[src/rtl/ldst_seq_if.sv]
// ---------------------------------------------------------------------------
// ldst_seq_if : bundle between the execute stage, the load/store sequencer
// and the byte-wide data memory.
//
// Request side (execute stage -> sequencer):
//   req_valid, req_ready, req_is_store, req_wide, req_base, req_offset,
//   req_wdata
// Response side (sequencer -> execute stage):
//   resp_valid, resp_rdata, resp_fault
// Memory side (sequencer <-> data memory):
//   data_rd_addr, data_wr_addr, datamem_wr_data, store_to_mem, dmem_dout
//
// Modports:
//   slave  - the sequencer itself
//   master - the environment (pipeline plus memory), e.g. a testbench
// ---------------------------------------------------------------------------
interface ldst_seq_if #(
    parameter int ADDR_W = 16,
    parameter int DATA_W = 8
);
    logic                  req_valid;
    logic                  req_ready;
    logic                  req_is_store;
    logic                  req_wide;
    logic [ADDR_W-1:0]     req_base;
    logic [7:0]            req_offset;
    logic [2*DATA_W-1:0]   req_wdata;

    logic                  resp_valid;
    logic [2*DATA_W-1:0]   resp_rdata;
    logic                  resp_fault;

    logic [ADDR_W-1:0]     data_rd_addr;
    logic [ADDR_W-1:0]     data_wr_addr;
    logic [DATA_W-1:0]     datamem_wr_data;
    logic                  store_to_mem;
    logic [DATA_W-1:0]     dmem_dout;

    modport slave (
        input  req_valid, req_is_store, req_wide, req_base, req_offset,
               req_wdata, dmem_dout,
        output req_ready, resp_valid, resp_rdata, resp_fault,
               data_rd_addr, data_wr_addr, datamem_wr_data, store_to_mem
    );

    modport master (
        output req_valid, req_is_store, req_wide, req_base, req_offset,
               req_wdata, dmem_dout,
        input  req_ready, resp_valid, resp_rdata, resp_fault,
               data_rd_addr, data_wr_addr, datamem_wr_data, store_to_mem
    );
endinterface

[src/rtl/ldst_seq.sv]
// ---------------------------------------------------------------------------
// ldst_seq : load/store sequencer in front of the byte-addressable data
// memory.
//
// Takes one load/store request at a time, forms ea = base + sext(offset),
// splits 16-bit accesses into two little-endian byte accesses (ea, ea+1),
// drives the memory address/data/strobe, captures load bytes from the
// memory's combinational read port and returns a one-cycle response.
//
// Ports:
//   clk    - clock, all state updates on the rising edge
//   reset  - synchronous, active-low reset
//   bus    - ldst_seq_if.slave (request, response and memory signals)
//
// Every output is registered. Sequence: IDLE -> LO -> (HI if wide) -> DONE.
//
// Build option:
//   LDST_WRAP_FAULT_EN - when defined, a wide access at ea = all-ones is
//   aborted (no memory strobe, resp_fault=1, resp_rdata=0). When undefined
//   the high byte wraps to address 0 and resp_fault is always 0.
// ---------------------------------------------------------------------------
module ldst_seq #(
    parameter int ADDR_W = 16,
    parameter int DATA_W = 8
) (
    input  logic        clk,
    input  logic        reset,
    ldst_seq_if.slave   bus
);

    typedef enum logic [1:0] {IDLE, LO, HI, DONE} state_t;

    state_t                state, state_next;

    // captured request fields
    logic [ADDR_W-1:0]     ea;
    logic [DATA_W-1:0]     wdata_hi;
    logic                  is_store;
    logic                  wide;
    logic [DATA_W-1:0]     rdata_lo, rdata_lo_next;

    // output registers and their next values
    logic                  ready, ready_next;
    logic                  resp_valid, resp_valid_next;
    logic                  resp_fault, resp_fault_next;
    logic [2*DATA_W-1:0]   resp_rdata, resp_rdata_next;
    logic [ADDR_W-1:0]     mem_addr, mem_addr_next;
    logic [DATA_W-1:0]     wr_data, wr_data_next;
    logic                  strobe, strobe_next;

    logic                  accept;
    logic                  wrap_fault;
    logic [ADDR_W-1:0]     ea_in;

    function automatic logic [ADDR_W-1:0] calc_ea(
        input logic [ADDR_W-1:0] base,
        input logic signed [7:0] off
    );
        return base + {{(ADDR_W-8){off[7]}}, off};
    endfunction

    assign ea_in  = calc_ea(bus.req_base, bus.req_offset);
    assign accept = (state == IDLE) && ready && bus.req_valid;

`ifdef LDST_WRAP_FAULT_EN
    // the second byte of a wide access at the top address would wrap
    assign wrap_fault = bus.req_wide && (ea_in == {ADDR_W{1'b1}});
`else
    assign wrap_fault = 1'b0;
`endif

    always_comb begin
        state_next      = state;
        ready_next      = 1'b0;
        resp_valid_next = 1'b0;
        resp_fault_next = 1'b0;
        resp_rdata_next = resp_rdata;
        mem_addr_next   = mem_addr;
        wr_data_next    = wr_data;
        strobe_next     = 1'b0;
        rdata_lo_next   = rdata_lo;

        case (state)
            IDLE: begin
                if (accept) begin
                    if (wrap_fault) begin
                        state_next      = DONE;
                        resp_valid_next = 1'b1;
                        resp_fault_next = 1'b1;
                        resp_rdata_next = '0;
                    end else begin
                        state_next    = LO;
                        mem_addr_next = ea_in;
                        strobe_next   = bus.req_is_store;
                        wr_data_next  = bus.req_wdata[DATA_W-1:0];
                    end
                end else begin
                    ready_next = 1'b1;
                end
            end

            LO: begin
                // memory read port is combinational from mem_addr = ea
                rdata_lo_next = bus.dmem_dout;
                if (wide) begin
                    state_next    = HI;
                    mem_addr_next = ea + {{(ADDR_W-1){1'b0}}, 1'b1};
                    strobe_next   = is_store;
                    wr_data_next  = wdata_hi;
                end else begin
                    state_next      = DONE;
                    resp_valid_next = 1'b1;
                    resp_rdata_next = is_store ? '0
                                               : {{DATA_W{1'b0}}, bus.dmem_dout};
                end
            end

            HI: begin
                state_next      = DONE;
                resp_valid_next = 1'b1;
                resp_rdata_next = is_store ? '0 : {bus.dmem_dout, rdata_lo};
            end

            DONE: begin
                state_next = IDLE;
                ready_next = 1'b1;
            end

            default: begin
                state_next = IDLE;
            end
        endcase
    end

    // state and output registers
    always_ff @(posedge clk) begin
        if (!reset) begin
            state      <= IDLE;
            ready      <= 1'b0;
            resp_valid <= 1'b0;
            resp_fault <= 1'b0;
            resp_rdata <= '0;
            mem_addr   <= '0;
            wr_data    <= '0;
            strobe     <= 1'b0;
        end else begin
            state      <= state_next;
            ready      <= ready_next;
            resp_valid <= resp_valid_next;
            resp_fault <= resp_fault_next;
            resp_rdata <= resp_rdata_next;
            mem_addr   <= mem_addr_next;
            wr_data    <= wr_data_next;
            strobe     <= strobe_next;
        end
    end

    // request capture; the fields are only consulted after an accept
    always_ff @(posedge clk) begin
        if (accept) begin
            ea       <= ea_in;
            wdata_hi <= bus.req_wdata[2*DATA_W-1:DATA_W];
            is_store <= bus.req_is_store;
            wide     <= bus.req_wide;
        end
        rdata_lo <= rdata_lo_next;
    end

    assign bus.req_ready       = ready;
    assign bus.resp_valid      = resp_valid;
    assign bus.resp_fault      = resp_fault;
    assign bus.resp_rdata      = resp_rdata;
    assign bus.data_rd_addr    = mem_addr;
    assign bus.data_wr_addr    = mem_addr;
    assign bus.datamem_wr_data = wr_data;
    assign bus.store_to_mem    = strobe;

endmodule

[src/flat_wrapper.sv]
// flat-port wrapper written by rule: the top's interface ports become plain ports
module ldst_seq_flat 
#(
    parameter int ADDR_W = 16,
    parameter int DATA_W = 8
)
  (clk, reset, bus_req_valid, bus_req_is_store, bus_req_wide, bus_req_base, bus_req_offset, bus_req_wdata, bus_dmem_dout, bus_req_ready, bus_resp_valid, bus_resp_rdata, bus_resp_fault, bus_data_rd_addr, bus_data_wr_addr, bus_datamem_wr_data, bus_store_to_mem);
  ldst_seq_if #(.ADDR_W(ADDR_W), .DATA_W(DATA_W)) bus_i ();
  input  logic clk;
  input  logic reset;
  input wire logic [$bits(bus_i.req_valid)-1:0] bus_req_valid;
  input wire logic [$bits(bus_i.req_is_store)-1:0] bus_req_is_store;
  input wire logic [$bits(bus_i.req_wide)-1:0] bus_req_wide;
  input wire logic [$bits(bus_i.req_base)-1:0] bus_req_base;
  input wire logic [$bits(bus_i.req_offset)-1:0] bus_req_offset;
  input wire logic [$bits(bus_i.req_wdata)-1:0] bus_req_wdata;
  input wire logic [$bits(bus_i.dmem_dout)-1:0] bus_dmem_dout;
  output wire logic [$bits(bus_i.req_ready)-1:0] bus_req_ready;
  output wire logic [$bits(bus_i.resp_valid)-1:0] bus_resp_valid;
  output wire logic [$bits(bus_i.resp_rdata)-1:0] bus_resp_rdata;
  output wire logic [$bits(bus_i.resp_fault)-1:0] bus_resp_fault;
  output wire logic [$bits(bus_i.data_rd_addr)-1:0] bus_data_rd_addr;
  output wire logic [$bits(bus_i.data_wr_addr)-1:0] bus_data_wr_addr;
  output wire logic [$bits(bus_i.datamem_wr_data)-1:0] bus_datamem_wr_data;
  output wire logic [$bits(bus_i.store_to_mem)-1:0] bus_store_to_mem;
  assign bus_i.req_valid = bus_req_valid;
  assign bus_i.req_is_store = bus_req_is_store;
  assign bus_i.req_wide = bus_req_wide;
  assign bus_i.req_base = bus_req_base;
  assign bus_i.req_offset = bus_req_offset;
  assign bus_i.req_wdata = bus_req_wdata;
  assign bus_i.dmem_dout = bus_dmem_dout;
  assign bus_req_ready = bus_i.req_ready;
  assign bus_resp_valid = bus_i.resp_valid;
  assign bus_resp_rdata = bus_i.resp_rdata;
  assign bus_resp_fault = bus_i.resp_fault;
  assign bus_data_rd_addr = bus_i.data_rd_addr;
  assign bus_data_wr_addr = bus_i.data_wr_addr;
  assign bus_datamem_wr_data = bus_i.datamem_wr_data;
  assign bus_store_to_mem = bus_i.store_to_mem;
  ldst_seq #(.ADDR_W(ADDR_W), .DATA_W(DATA_W)) u_core (.clk(clk), .reset(reset), .bus(bus_i));
endmodule
[config.mk]
export PLATFORM = asap7
export DESIGN_NAME = ldst_seq_flat
export DESIGN_NICKNAME = d
export VERILOG_FILES = /design/src/rtl/ldst_seq_if.sv /design/src/rtl/ldst_seq.sv /design/src/flat_wrapper.sv
export SDC_FILE = /design/constraint.sdc
export NUM_CORES = 1
export LEC_CHECK = 0
export ABC_AREA = 1
export BUFFER_PORTS_ARGS = -buffer_cell BUFx4_ASAP7_75t_R
export CAP_MARGIN = 20
export CORE_MARGIN = 1.5
export CORE_UTILIZATION = 45
export CORNER = BC
export DETAILED_ROUTE_END_ITERATION = 10
export PLACE_DENSITY = 0.68
export SYNTH_ARGS = -nofsm -noshare
export SYNTH_HDL_FRONTEND = slang
export SYNTH_SLANG_ARGS = --single-unit
[constraint.sdc]
# times in ps, capacitances in fF
create_clock -name clk -period 410 [get_ports clk]
set_input_delay 82 -clock clk [delete_from_list [all_inputs] [get_ports clk]]
set_output_delay 82 -clock clk [all_outputs]
set_load 2 [all_outputs]
### After elaboration in Yosys (flattened, before gate mapping)

Index checks and enable logic that the tools add are counted.

* $add $sub $neg: 2
* reduce and logical (&&, ||, !) cells: 7
* equality and inequality tests: 6
* muxes and demuxes: 20

Operator list (count)
* $mux W16: 4
* $pmux W16 S2: 2
* $mux W8: 3
* $add A16 B1 Y16 const B: 1
* $add A16 B16 Y16: 1
* $pmux W8 S2: 1
* $pmux W2 S4: 1
* $pmux W1 S2: 3
* $mux W1: 5
* $eq A2 B2 Y1 const B: 2
* $ne A2 B1 Y1 const B: 2
* $reduce_bool A2 Y1: 2
* $reduce_and A3 Y1: 1
* $eq A2 B1 Y1 const B: 1
* $logic_and A1 B1 Y1: 2
* $logic_not A2 Y1: 1
* $mux W2: 1
* $ne A2 B2 Y1 const B: 1
* $reduce_and A2 Y1: 1

* flip-flop bits (word level): 79
* output and inout port bits: 60

### Depth between registers and ports, before layout

Gate-level depths: netlist (run 1).

* depth after elaboration: 5
* mapped depth: 12
* mapped depth without buffers: 12

### Worst setup path after synthesis (run 1)

OpenSTA, ideal clock, no wires.

* path type: input to register
* start point: in bus_req_offset[0]
* end point: reg u_core.ea[12]
* library setup time: 11.3 ps
* data arrival time: 235.3 ps
* stages: 12
* slack: 163.4 ps
* cell sequence: NAND2x1 > INVx1 > FAx1 > INVx1 > NAND2x1 > AOI21x1 > NAND2x1 > NOR2x1 > NOR2x1 > NOR2x1 > OAI21x1 > OAI21x1

* cells in the longest elaborated chain, start to end: 1

RTL lines
* start: declaration: line flat_wrapper.sv:15 `input wire logic [$bits(bus_i.req_offset)-1:0] bus_req_offset;`
* $add A16 B16 Y16: line ldst_seq.sv:59 `return base + {{(ADDR_W-8){off[7]}}, off};`
* end signal: assignment: line ldst_seq.sv:161 `ea <= ea_in;`
* end: declaration: line ldst_seq.sv:36 `logic [ADDR_W-1:0] ea;`

Every way passes these cells.
A chain may end at the register's enable or synchronous reset.

### Worst setup path in the final report (run 1)

* start point: reg u_core.state[0]
* end point: reg u_core.mem_addr[2] (netlist: u_core.bus.data_rd_addr[2])

* cells in the longest elaborated chain, start to end: 5
* elaborated cells between the ends (all ways): 9

RTL lines
* start: declaration: line ldst_seq.sv:33 `state_t state, state_next;`
* start signal: assignment: line ldst_seq.sv:147 `state <= state_next;`
* $logic_not A2 Y1: line ldst_seq.sv:63, ldst_seq.sv:83
* $logic_and A1 B1 Y1 (2 in a row): line ldst_seq.sv:63 `assign accept = (state == IDLE) && ready && bus.req_valid;`
* $ne A2 B1 Y1 (no source line)
* $reduce_and A3 Y1 (no source line)
* end signal: assignment: line ldst_seq.sv:152 `mem_addr <= mem_addr_next;`
* end: declaration: line ldst_seq.sv:47 `logic [ADDR_W-1:0] mem_addr, mem_addr_next;`

Several ways; a longest one is shown, not always the timed one.

==> results of run 1 <==
## sequential cells by signal, summed over array words and instances, names as in the netlist
name,flops
u_core.bus.data_rd_addr,16
u_core.bus.store_to_mem,1
u_core.bus.resp_valid,1
u_core.bus.datamem_wr_data,8
u_core.state,2
u_core.bus.req_ready,1
u_core.bus.resp_rdata,16
u_core.wide,1
u_core.wdata_hi,8
u_core.is_store,1
u_core.ea,16
u_core.rdata_lo,8
## Yosys cell counts, drive strengths merged, types with 3 or more instances
| library cell | number |
|---|---|
| DFFHQN | 79 |
| NAND2 | 50 |
| AO32 | 11 |
| AOI21 | 36 |
| INV | 97 |
| NAND3 | 3 |
| AO221 | 9 |
| XNOR2 | 11 |
| NOR3 | 5 |
| OAI21 | 41 |
| XOR2 | 22 |
| AO21 | 46 |
| OA21 | 22 |
| AND3 | 9 |
| NOR2 | 72 |
| OA211 | 11 |
| BUF | 42 |
| AND2 | 41 |
| OR2 | 5 |
## logic make-up (layout without fill, tap and decap cells)
logic type	count (synthesis)	after routing	share of synthesized area (%)
adder cells (fa/ha/maj)	1	1	0.278
other	1	1	0.0596
AND/OR/NAND/NOR	187	187	24.2
XOR/XNOR	33	33	7.26
AO/OA/AOI/OAI	176	176	26.1
flip-flops	79	79	31.4
buffers and inverters	139	225	10.7
## power groups by stage
stage / Combinational (uW) / Sequential [uW] / Clock [uW]
detailed placement: 874 / 631 / 0
CTS: 876 / 618 / 249
global route: 911 / 624 / 258
floorplan: 681 / 622 / 0
global placement: 865 / 629 / 0
finish: 868 / 617 / 247
## final timing paths
path | startpoint | endpoint | slack [ps]
worst min-delay path | u_core.ea[12] | u_core.ea[12] | 35
worst max-delay path | u_core.state[0] | u_core.bus.data_rd_addr[2] | 147
worst min register to register | u_core.ea[12] | u_core.ea[12] | 35
worst max register to register | u_core.state[0] | u_core.bus.data_rd_addr[2] | 147
## through the flow
stage                     cell area [um^2]  setup slack, ps  util (%)
after global routing                  86.4              141      54.6
after CTS                             86.4              155      54.6
after global placement                84.1              132      53.1
final                                 86.4              147      54.6
after detailed placement              84.1              129      53.1
after floorplan                       73.3              163         -
## metal layers
layer  global-route usage, %  wire length (um)  part of all wire [%]
M7                         0                 0                     0
M4                      2.02               114                   8.0
M6                         0                 0                     0
M3                      12.9               626                    44
M5                      1.99                45                   3.2
M2                      17.5               636                    45
## cell usage in the layout, fill, tap and decap left out, drive strengths merged, types with 5 or more instances in the layout
cell / netlist / layout
BUF: 42 / 126
INV: 97 / 99
DFFHQN: 79 / 79
NOR2: 72 / 72
NAND2: 50 / 50
AO21: 46 / 46
OAI21: 41 / 41
AND2: 41 / 41
AOI21: 36 / 36
OA21: 22 / 22
XOR2: 22 / 22
OA211: 11 / 11
AO32: 11 / 11
XNOR2: 11 / 11
AND3: 9 / 9
AO221: 9 / 9
OR2: 5 / 5
NOR3: 5 / 5
## final cells by class
type | count | area, um^2
Tap cell | 92 | 2.68
Timing Repair Buffer | 113 | 11.5
Clock buffer | 13 | 2.14
Tie cell | 1 | 0.0437
Inverter | 97 | 4.42
Fill cell | 878 | 71.9
Clock inverter | 2 | 0.175
Multi-Input combinational cell | 397 | 42.4
Sequential cell | 79 | 23.0
## critical path: stages, from the launching register on
cell and delay (ps):
DFFHQNx1 53, NOR2x2 33, INVx2 77, NOR2x1 24
OA21x2 18, OR3x1 19, OA211x2 26
==> reports/metrics.cfg, run 1 <==
[timing]
fmax_ghz = 3.81
fin_crit_sh_pct = 64.0
fin_hold_ws_ps = 35.0
slew_headroom_pct = 52.7
worst-slew-pin-transition_ps = 151
period_minus_slack_ps = 263
setup_viol = 0
finalClockSkew_ps = 2.70
rsz0062_at_grt = false
maxSlewViolCount = 0
hold_viol = 0
fin_tns_setup_ps = 0

[power]
p_sw_uw = 612
ir_drop_mv = 4.56
power.total_uw = 1730
power.density_nw_per_um2 = 20000
swShare_pct = 35.3
p_leak_uw = 0.0547
p_int_uw = 1120
clock_power_share_pct = 14.3
power_frac_comb_pct = 50.1
seqPwrFrac_pct = 35.6

[final_layout]
nets = 752
diodes = 0
drive_gt1_share_pct = 37.2
fin_cells = 794
area_growth_pct = 17.9

[yosys]
synth_cell_types = 34
synth_area_um2 = 73.3
synth_fp_nets = 670
ys_async_sr_fraction_pct = 0
synth.ff_latch_count = 79
seq_area_frac_synth_pct = 31.4
synth_top_area_share_pct = 31.4
yosys.area.top_type = DFFHQNx1
synth_area_per_cell_um2 = 0.119
synth_warnings = 1
synthFlopType = DFFHQNx1
synth_area_leaders = DFFHQNx1 31%, NOR2x1 7.9%, OAI21x1 6.5%
syn_inst = 616

[routing]
drc_errors = 0
drtIter0Drc = 104
routed_wl_um = 1420
first_pass_iters = 4
vias = 5075
vias_per_cell = 6.39
drtAntennaViolNets = 0
routedWlPerCell_um = 1.79

[job]
maxCapViolations = 0

[grt]
grt.overflow.total = 0
grt_max_degree = 48
grt_use_total_pct = 7.07
grt_pass1_vias = 4707
grt_pass1_wl_um = 2290

[clocking]
cts_root_buffer = BUFx4
cts.path.max_buffers = 2
cts-resized-gates = 0
clk_pin_slew_ps = 19
ctsHtreeMaxLevel = 3
clk_latency_ps = 47
cts_hold_buf = 0
cts_setup_buffers = 0
cts_tree = done
clock-sinks = 79
numCtsBuffers = 9

[placement]
dp.cells = 779
port_buffers = 111
gp_congestion = 0.537
dp_hpwl_um = 1160

[worst_setup_path]
cp.required_ps = 457
crit_path_end_kind = register
r2r_cells = 6
critPathMaxFanout = 47
cp-start-kind = register
crit_type = register to register
arrival_ps = 309

[outcome]
status = finished clean

[worst_hold_path]
min_path_type = register to register
min_path_cells = 1

[floorplan]
initial_core_util_pct = 46.3
die_y_um = 15.8
num_rows = 46
die-area_um2 = 249
ios = 113
die_w_um = 15.8
coreArea_um2 = 158

(Power assumes the default switching activity.)
==> run 2: changes to the inputs <==
==> constraint.sdc (replaced) <==
# times in ps, capacitances in fF
create_clock -name clk -period 250 [get_ports clk]
set_input_delay 50 -clock clk [delete_from_list [all_inputs] [get_ports clk]]
set_output_delay 50 -clock clk [all_outputs]
set_load 2 [all_outputs]
==> run 2 against run 1 <==
  * Setup slack got worse by 110 ps
  * Sequential share of layout area shrank 0.47 points
  * Clock skew down 0.18 ps
  * Largest power group unchanged
==> reports/metrics.cfg, run 2 (synthesized netlist as in run 1, its figures left out) <==
[outcome]
status = finished clean

[timing]
fin_crit_sh_pct = 83.2
maxSlewViolCount = 0
hold_viol = 0
rsz0062_at_grt = false
fin_hold_ws_ps = 19.4
worst-slew-pin-transition_ps = 87.8
fin_tns_setup_ps = 0
setup_viol = 0
finalClockSkew_ps = 2.53
fin_ws_ps = 41.9
slew_headroom_pct = 72.6
fmax_ghz = 4.81
period_minus_slack_ps = 208

[floorplan]
initial_core_util_pct = 46.3
die_w_um = 15.8
coreArea_um2 = 158
die_y_um = 15.8
ios = 113
num_rows = 46
die-area_um2 = 249

[final_layout]
drive_gt1_share_pct = 38.1
nets = 761
fin_area_um2 = 88.0
final_common_cell = BUFx4
diodes = 0
layout_common_cells = 120 x BUFx4, 87 x INVx1, 79 x DFFHQNx1, 66 x NOR2x1, 46 x AO21x1
area_growth_pct = 20.0

[grt]
grt_pass1_vias = 4884
grt_pass1_wl_um = 2390
grt.overflow.total = 0
grt_use_total_pct = 7.39
grt_max_degree = 35

[placement]
dp_slack_ps = 4.96
gp_congestion = 0.542
placed_area_um2 = 85.0
port_buffers = 111
dp_hpwl_um = 1200

[worst_setup_path]
cp.required_ps = 290
crit_slowest_cell = DFFHQNx1
critPathMaxFanout = 17
cp_top_family = simple AND/OR/NAND/NOR gates
worst-path-buf-inv = 2
crit_path_end_kind = register
arrival_ps = 248
path_cells = INVx2 > NOR2x2 > BUFx3 > AO21x1 > NOR2x1 > AO32x1 > AND2x2
slowest_delay_ps = 49
crit_type = register to register
cp-start-kind = register

[power]
p_leak_uw = 0.0564
power_frac_comb_pct = 49.0
power.density_nw_per_um2 = 33600
p_int_uw = 1940
clock_power_share_pct = 16.8
seqPwrFrac_pct = 34.2
ir_drop_mv = 8.21
p_sw_uw = 1020
swShare_pct = 34.4

[routing]
drtIter0Drc = 97
wl_m4_um = 106
drc_errors = 0
first_pass_iters = 4
vias = 5136
routedWlPerCell_um = 1.83
m2_length_um = 666
routed_wl_um = 1470
route.m3.wl_um = 651
vias_per_cell = 6.39
drtAntennaViolNets = 0

[clocking]
clock-sinks = 79
ctsHtreeMaxLevel = 3
cts_root_buffer = BUFx4
cts_tree = done
clk_pin_slew_ps = 19
cts_setup_buffers = 0
cts.path.max_buffers = 2
cts-resized-gates = 0
numCtsBuffers = 9
clk_latency_ps = 47
cts_hold_buf = 0

[job]
maxCapViolations = 0

[worst_hold_path]
min_path_type = input pin to register

[run 2: changes by cell type in the layout (fill, tap and decap cells not counted), sizes merged]
cell / change
BUF: +12
INV: -2
[run 2: layout make-up]
class                           count  area [um^2]
Clock buffer                       16         2.97
Fill cell                         837         70.3
Inverter                           97         4.42
Multi-Input combinational cell    397         42.4
Sequential cell                    79         23.0
Tap cell                           92         2.68
Tie cell                            1       0.0437
Timing Repair Buffer              122         12.4
[run 2: final timing paths]
kind	endpoint	startpoint	cells after the start	slack [ps]
worst max-delay path	u_core.bus.resp_rdata[14]	u_core.state[1]	7	42
worst min-delay path	u_core.wdata_hi[6]	bus_req_wdata[14]	2	19
worst max register to register	u_core.bus.resp_rdata[14]	u_core.state[1]	7	42
worst min register to register	u_core.ea[14]	u_core.ea[14]	1	35
[run 2: worst reg2reg max path, stage by stage, from the launching register on]
cell	delay, ps
DFFHQNx1	49
INVx2	12
NOR2x2	9
BUFx3	26
AO21x1	24
NOR2x1	36
AO32x1	30
AND2x2	14
[run 2: power groups by stage]
stage          registers (uW)  logic [uW]  clock network, uW
2_1_floorplan            1020        1120                  0
3_3_place_gp             1030        1440                  0
3_5_place_dp             1030        1460                  0
4_1_cts                  1010        1460                500
5_1_grt                  1020        1520                516
6_report                 1010        1450                497
[run 2: per-layer routing]
metal | share of wire (%) | vias to the layer above | GRT usage (%)
M7 | 0 | - | 0
M2 | 45 | 2719 | 18.2
M3 | 44 | 224 | 13.5
M4 | 7.2 | 58 | 2.19
M6 | 0 | 0 | 0
M5 | 3.3 | 0 | 2.21
M1 | - | 2135 | -
[run 2: stage by stage]
stage	cells	power, uW	utilization [%]
2_1_floorplan	616	2140	-
3_3_place_gp	788	2480	53.7
3_5_place_dp	788	2490	53.7
4_1_cts	804	2980	55.6
5_1_grt	804	3060	55.6
6_report	804	2960	55.6
==> run 3: changes to the inputs <==
==> constraint.sdc (replaced) <==
# times in ps, capacitances in fF
create_clock -name clk -period 200 [get_ports clk]
set_input_delay 40 -clock clk [delete_from_list [all_inputs] [get_ports clk]]
set_output_delay 40 -clock clk [all_outputs]
set_load 2 [all_outputs]
==> run 3 against run 2 <==
  * Wire length down 2.2%
  * Maximum frequency rose by 10%
  * Global-route usage decreased by 0.15 points
  * Clock power rose by 18%
  * Sequential power is 25% higher
  * Combinational power rose by 30%
  * Clock skew increased by 0.59 ps
  * Total power increased by 26%
  * Sequential cell count is the same
==> reports/metrics.cfg, run 3 (synthesized netlist as in run 1, its figures left out) <==
[outcome]
status = finished clean

[worst_setup_path]
r2r_slack_ps = 11
path_cells = NOR2x2 > NAND3x2 > NOR3x2 > NAND2x1 > XNOR2x2 > OA21x2 > AOI21x1
slowest_delay_ps = 49
crit_start = u_core.ea[0]
setup.worst_path.end = u_core.bus.data_rd_addr[11]
r2r_cells = 7
cp.required_ps = 239
crit_slowest_cell = DFFHQNx1
cp-start-kind = register
arrival_ps = 228
timing.rr.start = u_core.ea[0]
crit_type = register to register
crit_path_end_kind = register
r2r_end = u_core.bus.data_rd_addr[11]
critPathMaxFanout = 6

[timing]
fmax_ghz = 5.29
finalClockSkew_ps = 3.12
rsz0062_at_grt = false
fin_ws_ps = 11.0
maxSlewViolCount = 0
hold_viol = 0
period_minus_slack_ps = 189
fin_hold_ws_ps = 9.34
fin_crit_sh_pct = 94.5
worst-slew-pin-transition_ps = 70.1
slew_headroom_pct = 78.1
setup_viol = 0

[power]
ir_drop_mv = 9.55
power.density_nw_per_um2 = 40800
p_leak_uw = 0.0592

[routing]
routedWlPerCell_um = 1.72
drtAntennaViolNets = 0
routed_wl_um = 1440
drc_errors = 0
drtIter0Drc = 107
vias = 5194
first_pass_iters = 4
vias_per_cell = 6.21

[clocking]
clk_pin_slew_ps = 20
cts_hold_buf = 0
numCtsBuffers = 9
clock-sinks = 79
ctsHtreeMaxLevel = 3
cts_root_buffer = BUFx4
cts.path.max_buffers = 2
cts_tree = done
clk_latency_ps = 48

[placement]
dp_slack_ps = -25.7
dp_hpwl_um = 1200
port_buffers = 111
placed_area_um2 = 88.2
gp_congestion = 0.546

[floorplan]
initial_core_util_pct = 46.3
coreArea_um2 = 158
die-area_um2 = 249
ios = 113
die_w_um = 15.8
die_y_um = 15.8
num_rows = 46

[final_layout]
nets = 794
fin_area_um2 = 91.4
diodes = 0
layout_common_cells = 120 x BUFx4, 86 x INVx1, 79 x DFFHQNx1, 66 x NOR2x1, 46 x AO21x1
final_util_pct = 57.7
area_growth_pct = 24.6
final_common_cell = BUFx4
drive_gt1_share_pct = 41.3

[grt]
grt_pass1_wl_um = 2380
grt_use_total_pct = 7.24
grt_max_degree = 34
grt.overflow.total = 0
grt_pass1_vias = 5024

[job]
maxCapViolations = 0

[worst_hold_path]
min_path_type = input pin to register
hold_start = bus_req_is_store

## run 3: cell count changes in the layout (fill, tap and decap cells not counted), sizes merged
cell     change
CKINVDC      +1
BUF         +31
INV          +1
## run 3: routing by layer
| metal | up-vias | routed length [um] | track usage (%) |
|---|---|---|---|
| M1 | 2200 | - | - |
| M2 | 2729 | 662 | 17.8 |
| M3 | 206 | 639 | 13.4 |
| M4 | 59 | 90 | 1.81 |
| M5 | 0 | 49 | 2.24 |
| M6 | 0 | 0 | 0 |
| M7 | - | 0 | 0 |
## run 3: critical path, delay by kind of cell (launching register included)
kind,cells,cell delay [ps]
and+or+nand+nor,4,78
xor gates and xnor gates,1,26
DFF,1,49
AOI/OAI and AO/OA,2,25
## run 3: cell type report
| class | count | area [um^2] |
|---|---|---|
| flip-flops and latches | 79 | 23.0 |
| multi-input cells | 397 | 42.7 |
| tie cells | 1 | 0.0437 |
| inverters | 97 | 4.43 |
| fillers | 849 | 66.9 |
| clock inverters | 2 | 0.423 |
| clock buffers | 14 | 2.54 |
| repair buffers | 155 | 15.5 |
| well taps | 92 | 2.68 |
## run 3: stage by stage
step,TNS (ps),std cells,power (uW)
after floorplan,-3.94,616,2670
after detailed placement,-234,821,3180
final,0,837,3730
after CTS,0,837,3760
after global routing,0,837,3860
after global placement,-208,821,3160
## run 3: report_power, final
group / total, uW / internal [uW] / switching [uW]
clock network: 584 / 355 / 229
registers: 1260 / 1100 / 162
logic: 1890 / 983 / 907
## run 3: how the worst min path moves through the flow
| stage | cells after the start | slack [ps] | end |
|---|---|---|---|
| after floorplan | 1 | 34 | u_core.ea[12] |
| after CTS | 2 | 7 | u_core.is_store |
| after global routing | 2 | 6 | u_core.wide |
| final | 2 | 9 | u_core.is_store |
| after detailed placement | 1 | 35 | u_core.ea[12] |
| after global placement | 1 | 35 | u_core.ea[14] |
## run 3: what timing repair did
action,4_1_cts,5_1_grt
resized for setup,1,1
pin swaps,1,0
setup buffers,0,0
setup endpoints to repair,1,2
endpoints found under the hold margin,0,0
